### src/rtl/uart_rx_oversampled_if.sv
// Receiver-side signal bundle for the oversampled UART receiver.
// The slave modport is the receiver; the master modport drives the line and
// acknowledges flags.
interface uart_rx_oversampled_if;
  logic       rx_serial_in;
  logic       rdy_clr;
  logic [7:0] rx_data_out;
  logic       rx_ready;
  logic       frame_err;
  logic       overrun;

  modport slave (
    input  rx_serial_in,
    input  rdy_clr,
    output rx_data_out,
    output rx_ready,
    output frame_err,
    output overrun
  );

  modport master (
    output rx_serial_in,
    output rdy_clr,
    input  rx_data_out,
    input  rx_ready,
    input  frame_err,
    input  overrun
  );
endinterface

### src/rtl/uart_rx_oversampled.sv
// 8N1 UART receiver, 16x oversampled. Detects the start bit on a tick,
// confirms it at mid-bit, then samples each data bit and the stop bit at
// their centres. Status flags are sticky until acknowledged with rdy_clr.
//
// state | meaning
// IDLE  | line idle, looking for a low sample on a tick
// START | start bit seen, counting to its centre to reject glitches
// DATA  | sampling 8 data bits, LSB first, once every 16 ticks
// STOP  | waiting for the centre of the stop bit
// BREAK | stop bit was low; wait for the line to return high
module uart_rx_oversampled #(
  parameter int CLK_FREQ = 50_000_000,
  parameter int BAUD     = 115200
) (
  input  logic                   clk,
  input  logic                   reset,
  uart_rx_oversampled_if.slave   bus
);

  localparam int DIV   = CLK_FREQ / (BAUD * 16);
  localparam int DIV_W = (DIV > 1) ? $clog2(DIV) : 1;
  localparam logic [DIV_W-1:0] DIV_LAST = DIV_W'(DIV - 1);

  typedef enum logic [2:0] {
    IDLE  = 3'd0,
    START = 3'd1,
    DATA  = 3'd2,
    STOP  = 3'd3,
    BREAK = 3'd4
  } state_t;

  state_t           state_q, state_d;
  logic             sync1_q, sync2_q;
  logic [DIV_W-1:0] div_q;
  logic [3:0]       samp_q, samp_d;
  logic [2:0]       bit_q, bit_d;
  logic [7:0]       shift_q, shift_d;
  logic [7:0]       data_q, data_d;
  logic             ready_q, ready_d;
  logic             ferr_q, ferr_d;
  logic             ovr_q, ovr_d;
  logic             tick;
  logic             rx_s;
  logic             stop_ok;
  logic             stop_bad;

  assign rx_s = sync2_q;
  assign tick = (div_q == DIV_LAST);

  // Two-flop synchronizer; resets to the idle-high line level.
  always_ff @(posedge clk or posedge reset) begin
    if (reset) begin
      sync1_q <= 1'b1;
      sync2_q <= 1'b1;
    end else begin
      sync1_q <= bus.rx_serial_in;
      sync2_q <= sync1_q;
    end
  end

  // Free-running oversample divider; tick is high for one clock at DIV-1.
  always_ff @(posedge clk or posedge reset) begin
    if (reset) begin
      div_q <= '0;
    end else if (tick) begin
      div_q <= '0;
    end else begin
      div_q <= div_q + 1'b1;
    end
  end

  // State, counters, shift register and status flags.
  always_ff @(posedge clk or posedge reset) begin
    if (reset) begin
      state_q <= IDLE;
      samp_q  <= '0;
      bit_q   <= '0;
      shift_q <= '0;
      data_q  <= '0;
      ready_q <= 1'b0;
      ferr_q  <= 1'b0;
      ovr_q   <= 1'b0;
    end else begin
      state_q <= state_d;
      samp_q  <= samp_d;
      bit_q   <= bit_d;
      shift_q <= shift_d;
      data_q  <= data_d;
      ready_q <= ready_d;
      ferr_q  <= ferr_d;
      ovr_q   <= ovr_d;
    end
  end

  // Next-state, sampling and sticky-flag logic. A set in the same cycle as
  // rdy_clr wins, and an acknowledged completion is not an overrun.
  always_comb begin
    state_d  = state_q;
    samp_d   = samp_q;
    bit_d    = bit_q;
    shift_d  = shift_q;
    data_d   = data_q;
    stop_ok  = 1'b0;
    stop_bad = 1'b0;

    case (state_q)
      IDLE: begin
        if (tick && !rx_s) begin
          state_d = START;
          samp_d  = '0;
        end
      end
      START: begin
        if (tick) begin
          if (samp_q == 4'd7) begin
            samp_d  = '0;
            bit_d   = '0;
            state_d = rx_s ? IDLE : DATA;
          end else begin
            samp_d = samp_q + 4'd1;
          end
        end
      end
      DATA: begin
        if (tick) begin
          samp_d = samp_q + 4'd1;
          if (samp_q == 4'd15) begin
            shift_d[bit_q] = rx_s;
            bit_d          = bit_q + 3'd1;
            if (bit_q == 3'd7) begin
              state_d = STOP;
            end
          end
        end
      end
      STOP: begin
        if (tick) begin
          samp_d = samp_q + 4'd1;
          if (samp_q == 4'd15) begin
            if (rx_s) begin
              stop_ok = 1'b1;
              data_d  = shift_q;
              state_d = IDLE;
            end else begin
              stop_bad = 1'b1;
              state_d  = BREAK;
            end
          end
        end
      end
      BREAK: begin
        if (tick && rx_s) begin
          state_d = IDLE;
        end
      end
      default: state_d = IDLE;
    endcase

    ready_d = bus.rdy_clr ? 1'b0 : ready_q;
    ferr_d  = bus.rdy_clr ? 1'b0 : ferr_q;
    ovr_d   = bus.rdy_clr ? 1'b0 : ovr_q;
    if (stop_ok) begin
      ready_d = 1'b1;
    end
    if (stop_bad) begin
      ferr_d = 1'b1;
    end
    if (stop_ok && ready_q && !bus.rdy_clr) begin
      ovr_d = 1'b1;
    end
  end

  assign bus.rx_data_out = data_q;
  assign bus.rx_ready    = ready_q;
  assign bus.frame_err   = ferr_q;
  assign bus.overrun     = ovr_q;

endmodule

### src/flat_wrapper.sv
// flat-port wrapper written by rule: the top's interface ports become plain ports
module uart_rx_oversampled_flat 
#(
  parameter int CLK_FREQ = 50_000_000,
  parameter int BAUD     = 115200
)
  (clk, reset, bus_rx_serial_in, bus_rdy_clr, bus_rx_data_out, bus_rx_ready, bus_frame_err, bus_overrun);
  uart_rx_oversampled_if bus_i ();
  input  logic clk;
  input  logic reset;
  input wire logic [$bits(bus_i.rx_serial_in)-1:0] bus_rx_serial_in;
  input wire logic [$bits(bus_i.rdy_clr)-1:0] bus_rdy_clr;
  output wire logic [$bits(bus_i.rx_data_out)-1:0] bus_rx_data_out;
  output wire logic [$bits(bus_i.rx_ready)-1:0] bus_rx_ready;
  output wire logic [$bits(bus_i.frame_err)-1:0] bus_frame_err;
  output wire logic [$bits(bus_i.overrun)-1:0] bus_overrun;
  assign bus_i.rx_serial_in = bus_rx_serial_in;
  assign bus_i.rdy_clr = bus_rdy_clr;
  assign bus_rx_data_out = bus_i.rx_data_out;
  assign bus_rx_ready = bus_i.rx_ready;
  assign bus_frame_err = bus_i.frame_err;
  assign bus_overrun = bus_i.overrun;
  uart_rx_oversampled #(.CLK_FREQ(CLK_FREQ), .BAUD(BAUD)) u_core (.clk(clk), .reset(reset), .bus(bus_i));
endmodule
### config.mk
export PLATFORM = ihp-sg13g2
export DESIGN_NAME = uart_rx_oversampled_flat
export DESIGN_NICKNAME = d
export VERILOG_FILES = /design/src/rtl/uart_rx_oversampled_if.sv /design/src/rtl/uart_rx_oversampled.sv /design/src/flat_wrapper.sv
export SDC_FILE = /design/constraint.sdc
export NUM_CORES = 1
export LEC_CHECK = 0
export ABC_AREA = 1
export BUFFER_PORTS_ARGS = -buffer_cell sg13g2_buf_2
export CORE_ASPECT_RATIO = 1.1
export CORE_MARGIN = 22
export CORE_UTILIZATION = 58
export DETAILED_ROUTE_END_ITERATION = 7
export PLACE_DENSITY = 0.8
export SYNTH_ARGS = -nofsm -noshare
export SYNTH_HDL_FRONTEND = slang
export SYNTH_SLANG_ARGS = --single-unit
### constraint.sdc
create_clock -name clk -period 1.3 [get_ports clk]
set_clock_uncertainty 0.15 [all_clocks]
set_input_delay 0.195 -clock clk [delete_from_list [all_inputs] [get_ports clk]]
set_output_delay 0.195 -clock clk [all_outputs]
set_load 0.01 [all_outputs]
==> flow_metrics.py, run 1 <==
metrics = {
    "status": {
        "result_of_the_run": "finished clean",
    },
    "routing": {
        "dr_wl_metal3_um": 1801,
        "remaining_antenna_violation_count_after_routing": 0,
        "metal4WireLength_um": 299,
        "drt-metal2-wl_um": 3137,
        "drt_wl_total_um": 5237,
        "wire_per_inst_um": 21.20,
        "drt-vias-per-instance": 5.806,
        "first_iter_violations": 79,
        "route.detailed.drc": 0,
        "num_vias": 1434,
        "dr.pass1.iters": 4,
    },
    "global_route": {
        "grt_pass1_wl_um": 8222,
        "grt_start_max_net_pins": 9,
        "number_of_antenna_violations_at_the_first_check_in_global_routing": 0,
        "grt_pass1_vias": 1391,
        "grt_util_all_layers": 0.05655,
        "grt_overflow": 0,
    },
    "sta": {
        "max_clock_freq_mhz": 772.0,
        "rsz0062_at_grt": "true",
        "fin_crit_ns": 1.295,
        "worst_pin_slew_ns": 0.2090,
        "fanout_violations": 0,
        "hold_viol_final": 0,
        "setup_viol": 0,
        "layout_worst_path_cycle_share": 0.9964,
        "worst_slew_margin_rel": 0.9166,
        "final-max-slew-violation-count": 0,
    },
    "floorplan": {
        "initial_cell_density_of_the_core": 0.5966,
        "nWellTaps": 0,
        "floorplan.die.height_um": 121.4,
        "num_rows": 20,
        "die_width_um": 114.4,
        "die_footprint_um2": 13890,
        "core_um2": 5298,
        "io_pins": 15,
    },
    "finish": {
        "layout.nets": 249,
        "fin_area_um2": 3701,
        "synthToLayoutAreaGrowth_pct": 17.11,
        "fill_cells": 237,
        "drive_above_1_share": 0.2672,
        "insertedDiodeCount": 0,
    },
    "synth": {
        "synth-seq-cells": 36,
        "synthesized_netlist_net_count": 197,
        "netlist-cell-type-count": 23,
        "register_area_share_after_synthesis": 0.5580,
        "yosysTopAreaCell": "sg13g2_dfrbpq_1",
        "ys.warnings.count": 1,
        "post-synth-top-area-fraction": 0.5580,
        "main_area_contributors_after_synthesis": "sg13g2_dfrbpq_1 56%, sg13g2_nand2_1 9.0%, sg13g2_o21ai_1 6.9%",
        "postSynthAreaPerCell_um2": 16.38,
        "syn_area_um2": 3161,
        "post_synth_inst_count": 193,
    },
    "setup_path": {
        "worst-path-max-fanout": 6,
        "startpoint_type": "flip-flop",
        "rr_startpoint": "u_core.div_q[1]",
        "crit-reg2reg-capture": "u_core.state_q[1]",
        "setup.reg_to_reg.worst_slack_ns": 0.005,
        "worstRegToRegCells": 10,
        "critPathCaptureType": "flip-flop",
        "worstPathArrival_ns": 1.25,
        "cp.required_ns": 1.26,
        "timing.setup.critical_path_class": "flip-flop to flip-flop",
    },
    "placement": {
        "gp_congestion": 0.4637,
        "post-dp-hpwl_um": 3913,
        "port_buffers": 14,
        "placed_cell_area_um2": 3373,
    },
    "power_and_ir_drop": {
        "peak_ir_drop_on_the_vdd_network_mv": 6.574,
        "report.power.total_mw": 2.680,
        "pwr_density_cell_nw_per_um2": 724.0,
        "leakage_nw": 122.2,
    },
    "clocking": {
        "clock_sink_count": 36,
        "clkLatencyLatePin_ns": 0.22,
        "clkTransAtPathRegs_ns": 0.04,
        "tritoncts.num_buffers": 9,
        "cts_root_buffer": "sg13g2_buf_4",
        "cts_tree": "done",
        "htree_levels": 3,
        "cts_buffer_depth": 2,
    },
    "min_path": {
        "worst_hold_path.endpoint": "u_core.rx_s",
        "timing.hold.worst.start": "u_core.sync1_q",
        "hp-class": "flip-flop to flip-flop",
        "hold-path-cell-count": 0,
    },
    "run": {
        "max_cap_violations": 0,
    },
}
layout make-up:
| cell class | instances | area [µm²] | share of cell area |
|---|---|---|---|
| Sequential cell | 36 | 1771 | 0.4784 |
| Timing Repair Buffer | 43 | 366.5 | 0.09902 |
| Clock buffer | 9 | 130.6 | 0.03529 |
| Inverter | 27 | 161.5 | 0.04363 |
| Clock inverter | 4 | 21.77 | 0.005882 |
| Multi-Input combinational cell | 128 | 1250 | 0.3377 |
cells in the final DEF, fill, tap and decap left out, types with 3 or more instances in the layout:
cell	synthesis	layout
sg13g2_a21oi_1	8	7
sg13g2_buf_1	0	21
sg13g2_buf_2	1	20
sg13g2_buf_4	1	9
sg13g2_dfrbpq_1	36	32
sg13g2_dfrbpq_2	0	4
sg13g2_inv_1	25	25
sg13g2_inv_2	1	5
sg13g2_mux2_1	4	4
sg13g2_nand2_1	39	33
sg13g2_nand2_2	6	12
sg13g2_nand2b_1	3	3
sg13g2_nand3_1	12	12
sg13g2_nor2_1	7	6
sg13g2_nor2_2	4	5
sg13g2_nor2b_1	4	4
sg13g2_nor3_2	8	8
sg13g2_o21ai_1	24	24
worst max path at each step:
stage / from / endpoint / slack, ns / cells after the start
6_report: u_core.div_q[1] / u_core.state_q[1] / 0.005 / 10
5_1_grt: u_core.div_q[1] / u_core.state_q[1] / -0.09 / 10
4_1_cts: u_core.state_q[1] / u_core.shift_q[6] / 0.004 / 8
3_5_place_dp: u_core.state_q[1] / u_core.shift_q[6] / 0.02 / 8
3_3_place_gp: u_core.state_q[1] / u_core.shift_q[4] / 0.07 / 8
2_1_floorplan: reset / u_core.bit_q[0] / 0.12 / 1
worst max-delay path: stages (launching register included):
cell and delay (ns):
sg13g2_dfrbpq_2 0.19, sg13g2_inv_2 0.03, sg13g2_nor3_2 0.16, sg13g2_nand2_2 0.15, sg13g2_nor2_2 0.11, sg13g2_buf_1 0.10
sg13g2_nor2_2 0.04, sg13g2_nor2_2 0.09, sg13g2_nand2_2 0.07, sg13g2_nand2_1 0.04, sg13g2_nand2_1 0.05
metal layers:
| metal | share of wire | global-route usage | up-vias |
|---|---|---|---|
| Metal5 | 0 | 0 | - |
| Metal4 | 0.057 | 0 | 0 |
| Metal3 | 0.34 | 0.07164 | 56 |
| Metal2 | 0.60 | 0.1673 | 615 |
| Metal1 | - | - | 763 |
synthesized netlist by cell type:
cell             number
sg13g2_nand2_2        6
sg13g2_nand3b_1       2
sg13g2_o21ai_1       24
sg13g2_buf_2          1
sg13g2_nand2_1       39
sg13g2_nand2b_1       3
sg13g2_nor2_1         7
sg13g2_nand3_1       12
sg13g2_nand2b_2       1
sg13g2_xnor2_1        2
sg13g2_nor2b_1        4
sg13g2_mux2_1         4
sg13g2_nor3_2         8
sg13g2_or2_1          1
sg13g2_buf_4          1
sg13g2_xor2_1         1
sg13g2_nor3_1         2
sg13g2_a21oi_1        8
sg13g2_dfrbpq_1      36
sg13g2_inv_2          1
sg13g2_inv_4          1
sg13g2_nor2_2         4
sg13g2_inv_1         25
flip-flops by register name, indices dropped and copies added (netlist names):
register,cells
u_core.bus.rx_data_out,8
u_core.shift_q,8
u_core.div_q,5
u_core.samp_q,4
u_core.bit_q,3
u_core.state_q,3
u_core.bus.frame_err,1
u_core.bus.overrun,1
u_core.bus.rx_ready,1
u_core.rx_s,1
u_core.sync1_q,1
per-stage QoR:
stage	setup slack, ns	utilization	cells	setup TNS [ns]	hold WS, ns
6_report	0.004654	0.6986	247	0	0.04125
5_1_grt	-0.09364	0.6986	247	-0.8850	0.02651
4_1_cts	0.003924	0.6716	234	0	0.03403
3_5_place_dp	0.01626	0.6366	219	0	0.03422
3_3_place_gp	0.06539	0.6366	219	0	0.03510
2_1_floorplan	0.1219	-	193	0	0.03358
cells by family (layout without fill, tap and decap cells):
kind of cell,Yosys count,in the layout,share of synthesized area
AOI/OAI and AO/OA,32,32,0.09185
xor gates and xnor gates,3,3,0.01378
muxes,4,4,0.02296
and+or+nand+nor,89,89,0.2572
buffers and inverters,29,83,0.05626
DFF,36,36,0.5580
timing repair:
action                                  CTS  global route
endpoints found under the setup margin    0            21
resized for setup                         0            16
setup buffers                             0            13
hold endpoints to repair                  4             0
hold buffers                              2             0
report_power, final:
part           switching, mW  internal, mW
Clock                  0.239         0.262
Combinational          0.309         0.197
Sequential            0.0659          1.61
Total                  0.614          2.07
(Power assumes the default switching activity.)
==> inputs of run 2 (changes only) <==
- CTS_BUF_LIST: unset -> sg13g2_buf_8 sg13g2_buf_16
- SLEW_MARGIN: unset -> 20
==> run 2 against run 1 <==
Compared with the run above: global-route usage hardly changed; clock power up 62%; sequential share of layout area fell by 0.53 points; wire length is 1.9% higher; critical path depth down 2; final area increased by 1.1%; critical endpoint is now u_core.shift_q[6]; highest routed layer unchanged.
==> flow_metrics.py, run 2 (synthesized netlist as in run 1, its figures left out) <==
metrics = {
    "status": {
        "result_of_the_run": "finished clean",
    },
    "routing": {
        "route.detailed.drc": 0,
        "drt-metal2-wl_um": 3323,
        "num_vias": 1426,
        "metal4WireLength_um": 177,
        "drt-vias-per-instance": 5.820,
        "dr_wl_metal3_um": 1836,
        "wire_per_inst_um": 21.78,
        "drt_wl_total_um": 5337,
        "first_iter_violations": 52,
        "dr.pass1.iters": 4,
        "remaining_antenna_violation_count_after_routing": 0,
    },
    "global_route": {
        "grt.metal3_usage": 0.07565,
        "use_metal2": 0.1616,
        "globalRoutemetal4Util": 0.001070,
        "grt_start_max_net_pins": 9,
        "busiest_layer": "Metal2",
        "grt_pass1_wl_um": 8251,
        "grt_util_all_layers": 0.05670,
        "number_of_antenna_violations_at_the_first_check_in_global_routing": 0,
        "grt_pass1_vias": 1402,
        "grt_overflow": 0,
    },
    "setup_path": {
        "setup.reg_to_reg.worst_slack_ns": 0.008,
        "rr_startpoint": "u_core.div_q[1]",
        "cp.required_ns": 1.20,
        "startpoint_type": "flip-flop",
        "worstPathArrival_ns": 1.19,
        "timing.setup.critical_path_class": "flip-flop to flip-flop",
        "critPathCaptureType": "flip-flop",
        "worstRegToRegCells": 8,
        "crit-reg2reg-capture": "u_core.shift_q[6]",
        "worst-path-max-fanout": 6,
        "worst_setup_path_startpoint": "u_core.div_q[1]",
    },
    "clocking": {
        "clkLatencyLatePin_ns": 0.17,
        "clock_sink_count": 36,
        "htree_levels": 3,
        "cts_tree": "done",
        "clkTransAtPathRegs_ns": 0.03,
        "cts_root_buffer": "sg13g2_buf_8",
        "cts_buffer_depth": 2,
        "tritoncts.num_buffers": 9,
    },
    "finish": {
        "insertedDiodeCount": 0,
        "drive_above_1_share": 0.2408,
        "fill_cells": 246,
        "most-common-layout-cells": "37 x sg13g2_nand2_1, 32 x sg13g2_dfrbpq_1, 26 x sg13g2_inv_1",
        "commonest_non_fill_non_tap_cell_in_the_layout": "sg13g2_nand2_1",
        "layout.nets": 247,
        "finish.cell_count_without_fillers": 245,
        "synthToLayoutAreaGrowth_pct": 18.43,
        "layout.core_utilization": 0.7065,
    },
    "placement": {
        "post-dp-hpwl_um": 3913,
        "numPlacedInstances": 219,
        "gp_congestion": 0.4637,
        "port_buffers": 14,
    },
    "floorplan": {
        "die_footprint_um2": 13890,
        "nWellTaps": 0,
        "initial_cell_density_of_the_core": 0.5966,
        "io_pins": 15,
        "floorplan.die.height_um": 121.4,
        "num_rows": 20,
        "die_width_um": 114.4,
        "core_um2": 5298,
    },
    "sta": {
        "rsz0062_at_grt": "true",
        "max_clock_freq_mhz": 774.2,
        "fanout_violations": 0,
        "setup_viol": 0,
        "worst_slew_margin_rel": 0.9252,
        "final-max-slew-violation-count": 0,
        "fin_crit_ns": 1.292,
        "tns_ns": 0,
        "layout_worst_path_cycle_share": 0.9935,
        "worst_pin_slew_ns": 0.1875,
        "hold_viol_final": 0,
    },
    "min_path": {
        "hold-path-cell-count": 0,
        "worst_hold_path.endpoint": "u_core.rx_s",
        "timing.hold.worst.start": "u_core.sync1_q",
        "hp-class": "flip-flop to flip-flop",
    },
    "power_and_ir_drop": {
        "report.power.total_mw": 2.953,
        "netsw_mw": 0.6472,
        "peak_ir_drop_on_the_vdd_network_mv": 4.313,
        "clock_power_share": 0.275,
        "sequentialPowerShare": 0.566,
        "switching_share": 0.2192,
        "internal_power_mw": 2.306,
        "pwr_density_cell_nw_per_um2": 788.9,
        "leakage_nw": 119.9,
        "combPwrFrac": 0.158,
    },
    "run": {
        "max_cap_violations": 0,
    },
}
==> run 2: final cells by class <==
class,instances,area (µm²),share of cell area
inverter,27,159.7,0.04266
multi-input combinational,128,1227,0.3277
timing repair buffer,41,352.0,0.09404
sequential,36,1771,0.4731
clock buffer,9,212.3,0.05671
clock inverter,4,21.77,0.005817
==> run 2: layer usage <==
metal | share of wire | vias up
Metal5 | 0 | -
Metal4 | 0.033 | 0
Metal3 | 0.34 | 40
Metal2 | 0.62 | 632
Metal1 | - | 754
==> run 2: worst max-delay path by stage <==
stage	end	slack (ns)	depth (start not counted)
4_1_cts	u_core.shift_q[6]	0.009	8
2_1_floorplan	u_core.bit_q[0]	0.12	1
3_3_place_gp	u_core.shift_q[4]	0.07	8
6_report	u_core.shift_q[6]	0.008	8
3_5_place_dp	u_core.shift_q[6]	0.02	8
5_1_grt	u_core.shift_q[2]	-0.08	8
==> run 2: power by group through the flow <==
stage | sequential (mW) | clock, mW | combinational, mW
6_report | 1.67 | 0.812 | 0.468
5_1_grt | 1.68 | 0.873 | 0.516
4_1_cts | 1.67 | 0.821 | 0.445
3_5_place_dp | 1.68 | 0 | 0.441
3_3_place_gp | 1.67 | 0 | 0.414
2_1_floorplan | 1.66 | 0 | 0.346
==> run 2: repair_timing <==
| action | in CTS | in global routing |
|---|---|---|
| gates resized for setup | 0 | 9 |
| endpoints found under the setup margin | 0 | 21 |
| hold endpoints to repair | 1 | 1 |
| setup buffers | 0 | 11 |
| hold buffers | 1 | 1 |
==> run 2: critical path, stage by stage (launching register included) <==
cell and delay [ns]:
sg13g2_dfrbpq_2 0.19, sg13g2_inv_2 0.03, sg13g2_nor3_2 0.15, sg13g2_nand2_2 0.16
sg13g2_nor2_2 0.11, sg13g2_nand2_2 0.12, sg13g2_nor3_2 0.12, sg13g2_buf_1 0.10
sg13g2_o21ai_1 0.05
==> run 2: stage by stage <==
stage          hold WS [ns]  setup WS [ns]  cell area (µm²)
4_1_cts           0.0005541       0.008996             3623
3_5_place_dp        0.03422        0.01626             3373
5_1_grt             0.05524       -0.08445             3743
2_1_floorplan       0.03358         0.1219             3161
6_report            0.04073       0.008424             3743
3_3_place_gp        0.03510        0.06539             3373
==> inputs of run 3 (changes only) <==
--- a/config.mk
+++ b/config.mk
@@ -14,4 +14,4 @@
 export DETAILED_ROUTE_END_ITERATION = 7
-export PLACE_DENSITY = 0.8
-export SLEW_MARGIN = 20
+export PLACE_DENSITY = 0.83
+export SLEW_MARGIN = 0
 export SYNTH_ARGS = -nofsm -noshare
--- a/constraint.sdc
+++ b/constraint.sdc
@@ -4,2 +4,2 @@
 set_output_delay 0.195 -clock clk [all_outputs]
-set_load 0.01 [all_outputs]
+set_load 0.02 [all_outputs]
==> run 3 against run 2 <==
Compared with the run above: final area grew 1.4%; sequential share of layout area shrank 0.56 points; die area did not move; setup slack better by 0.014 ns; largest power group unchanged; total power increased by 1.6%; highest routed layer is now Metal5; maximum frequency up 1.1%; register-to-register slack about the same; cell count increased by 0.82%; non-clock buffer count is 2 higher.
==> flow_metrics.py, run 3 (synthesized netlist as in run 1, its figures left out) <==
metrics = {
    "global_route": {
        "grt_util_all_layers": 0.05547,
        "grt_pass1_wl_um": 8200,
        "grt_pass1_vias": 1387,
        "grt_overflow": 0,
        "number_of_antenna_violations_at_the_first_check_in_global_routing": 0,
        "grt_start_max_net_pins": 9,
    },
    "setup_path": {
        "critPathCaptureType": "flip-flop",
        "worst-path-max-fanout": 3,
        "worstPathArrival_ns": 1.18,
        "timing.critical_path.slowest_stage_cell": "sg13g2_dfrbpq_2",
        "startpoint_type": "flip-flop",
        "cpPeakStageDelay_ns": 0.19,
        "worstPathCellList": "inv_2 > nor3_2 > buf_1 > nand3_1 > nand2_2 > nand2_2 > nor2_2 > nand2_2 > nand2_1 > nand2_1",
        "timing.setup.critical_path_class": "flip-flop to flip-flop",
        "worst_path_most_repeated_cell": "sg13g2_nand2_2",
        "cp.required_ns": 1.20,
    },
    "finish": {
        "drive_above_1_share": 0.2672,
        "fin_area_um2": 3796,
        "insertedDiodeCount": 0,
        "most-common-layout-cells": "34 x sg13g2_nand2_1, 30 x sg13g2_dfrbpq_1, 25 x sg13g2_inv_1",
        "fill_cells": 224,
        "synthToLayoutAreaGrowth_pct": 20.09,
        "layout.core_utilization": 0.7164,
        "finish.cell_count_without_fillers": 247,
        "commonest_non_fill_non_tap_cell_in_the_layout": "sg13g2_nand2_1",
        "layout.nets": 249,
    },
    "sta": {
        "final-max-slew-violation-count": 0,
        "tns_ns": 0,
        "worst_pin_slew_ns": 0.2186,
        "rsz0062_at_grt": "true",
        "fin_hold_ws_ns": 0.02016,
        "fanout_violations": 0,
        "worst_slew_margin_rel": 0.9128,
        "hold_viol_final": 0,
        "finalWorstSetupSlack_ns": 0.02281,
        "layout_worst_path_cycle_share": 0.9825,
        "max_clock_freq_mhz": 783.0,
        "fin_crit_ns": 1.277,
        "setup_viol": 0,
    },
    "placement": {
        "placement.setup.worst_slack_ns": -0.02192,
        "gp_congestion": 0.4604,
        "post-dp-hpwl_um": 3696,
        "numPlacedInstances": 218,
        "placed_cell_area_um2": 3384,
        "port_buffers": 14,
    },
    "routing": {
        "remaining_antenna_violation_count_after_routing": 0,
        "dr.pass1.iters": 4,
        "drt_wl_total_um": 5254,
        "route.detailed.drc": 0,
        "wire_per_inst_um": 21.27,
        "num_vias": 1459,
        "first_iter_violations": 66,
        "drt-vias-per-instance": 5.907,
    },
    "power_and_ir_drop": {
        "leakage_nw": 122.4,
        "report.power.total_mw": 3.000,
        "pwr_density_cell_nw_per_um2": 790.3,
        "peak_ir_drop_on_the_vdd_network_mv": 8.467,
    },
    "run": {
        "max_cap_violations": 0,
    },
    "floorplan": {
        "die_width_um": 114.4,
        "die_footprint_um2": 13890,
        "floorplan.die.height_um": 121.4,
        "num_rows": 20,
        "io_pins": 15,
        "initial_cell_density_of_the_core": 0.5966,
        "nWellTaps": 0,
        "core_um2": 5298,
    },
    "clocking": {
        "cts_buffer_depth": 2,
        "clock_sink_count": 36,
        "clkLatencyLatePin_ns": 0.17,
        "tritoncts.num_buffers": 9,
        "cts_root_buffer": "sg13g2_buf_8",
        "clkTransAtPathRegs_ns": 0.03,
        "cts_tree": "done",
        "htree_levels": 3,
    },
    "status": {
        "result_of_the_run": "finished clean",
    },
    "min_path": {
        "hp-class": "input pin to flip-flop",
    },
}
-- run 3: changes by cell type in the layout (fill, tap and decap cells not counted), sizes merged --
cell	change
buf	+3
dlygate4sd3	-1
-- run 3: timing repair --
action | in CTS | in global routing
hold buffers | 1 | 0
hold endpoints to repair | 1 | 0
setup endpoints to repair | 4 | 21
pin swaps | 1 | 12
setup buffers | 2 | 13
gates resized for setup | 1 | 17
-- run 3: final timing paths --
kind / depth (start not counted) / startpoint / slack [ns] / end
worst max register to register: 10 / u_core.div_q[1] / 0.02 / u_core.state_q[1]
worst max-delay path: 10 / u_core.div_q[1] / 0.02 / u_core.state_q[1]
worst min-delay path: 2 / bus_rdy_clr / 0.02 / u_core.bus.overrun
max in group asynchronous: 3 / reset / 0.52 / u_core.samp_q[1]
min in group asynchronous: 2 / reset / 0.19 / u_core.div_q[0]
worst min register to register: 0 / u_core.sync1_q / 0.04 / u_core.rx_s
-- run 3: area by class of cell --
class                   instances  area, µm²  share of cell area
repair buffers                 43      381.0              0.1004
clock buffers                   9      212.3             0.05593
clock inverters                 4      21.77            0.005736
inverters                      27      161.5             0.04254
flip-flops and latches         36       1774              0.4675
multi-input cells             128       1245              0.3279
-- run 3: worst max-delay path, delay by kind of cell (launching register included) --
kind / cells / cell delay, ns
DFF: 1 / 0.19
buffers and inverters: 2 / 0.15
and+or+nand+nor: 8 / 0.68
-- run 3: per-layer routing --
metal,wire [µm],part of all wire,GRT usage,up-vias
Metal5,2,0.00038,0,-
Metal4,296,0.056,0.003211,2
Metal3,1939,0.37,0.07298,52
Metal2,3015,0.57,0.1573,645
Metal1,-,-,-,760
-- run 3: power by group --
part           total, mW  internal, mW  switching [mW]
registers           1.68          1.61          0.0621
logic              0.513         0.204           0.309
clock network      0.810         0.516           0.294
total               3.00          2.33           0.665
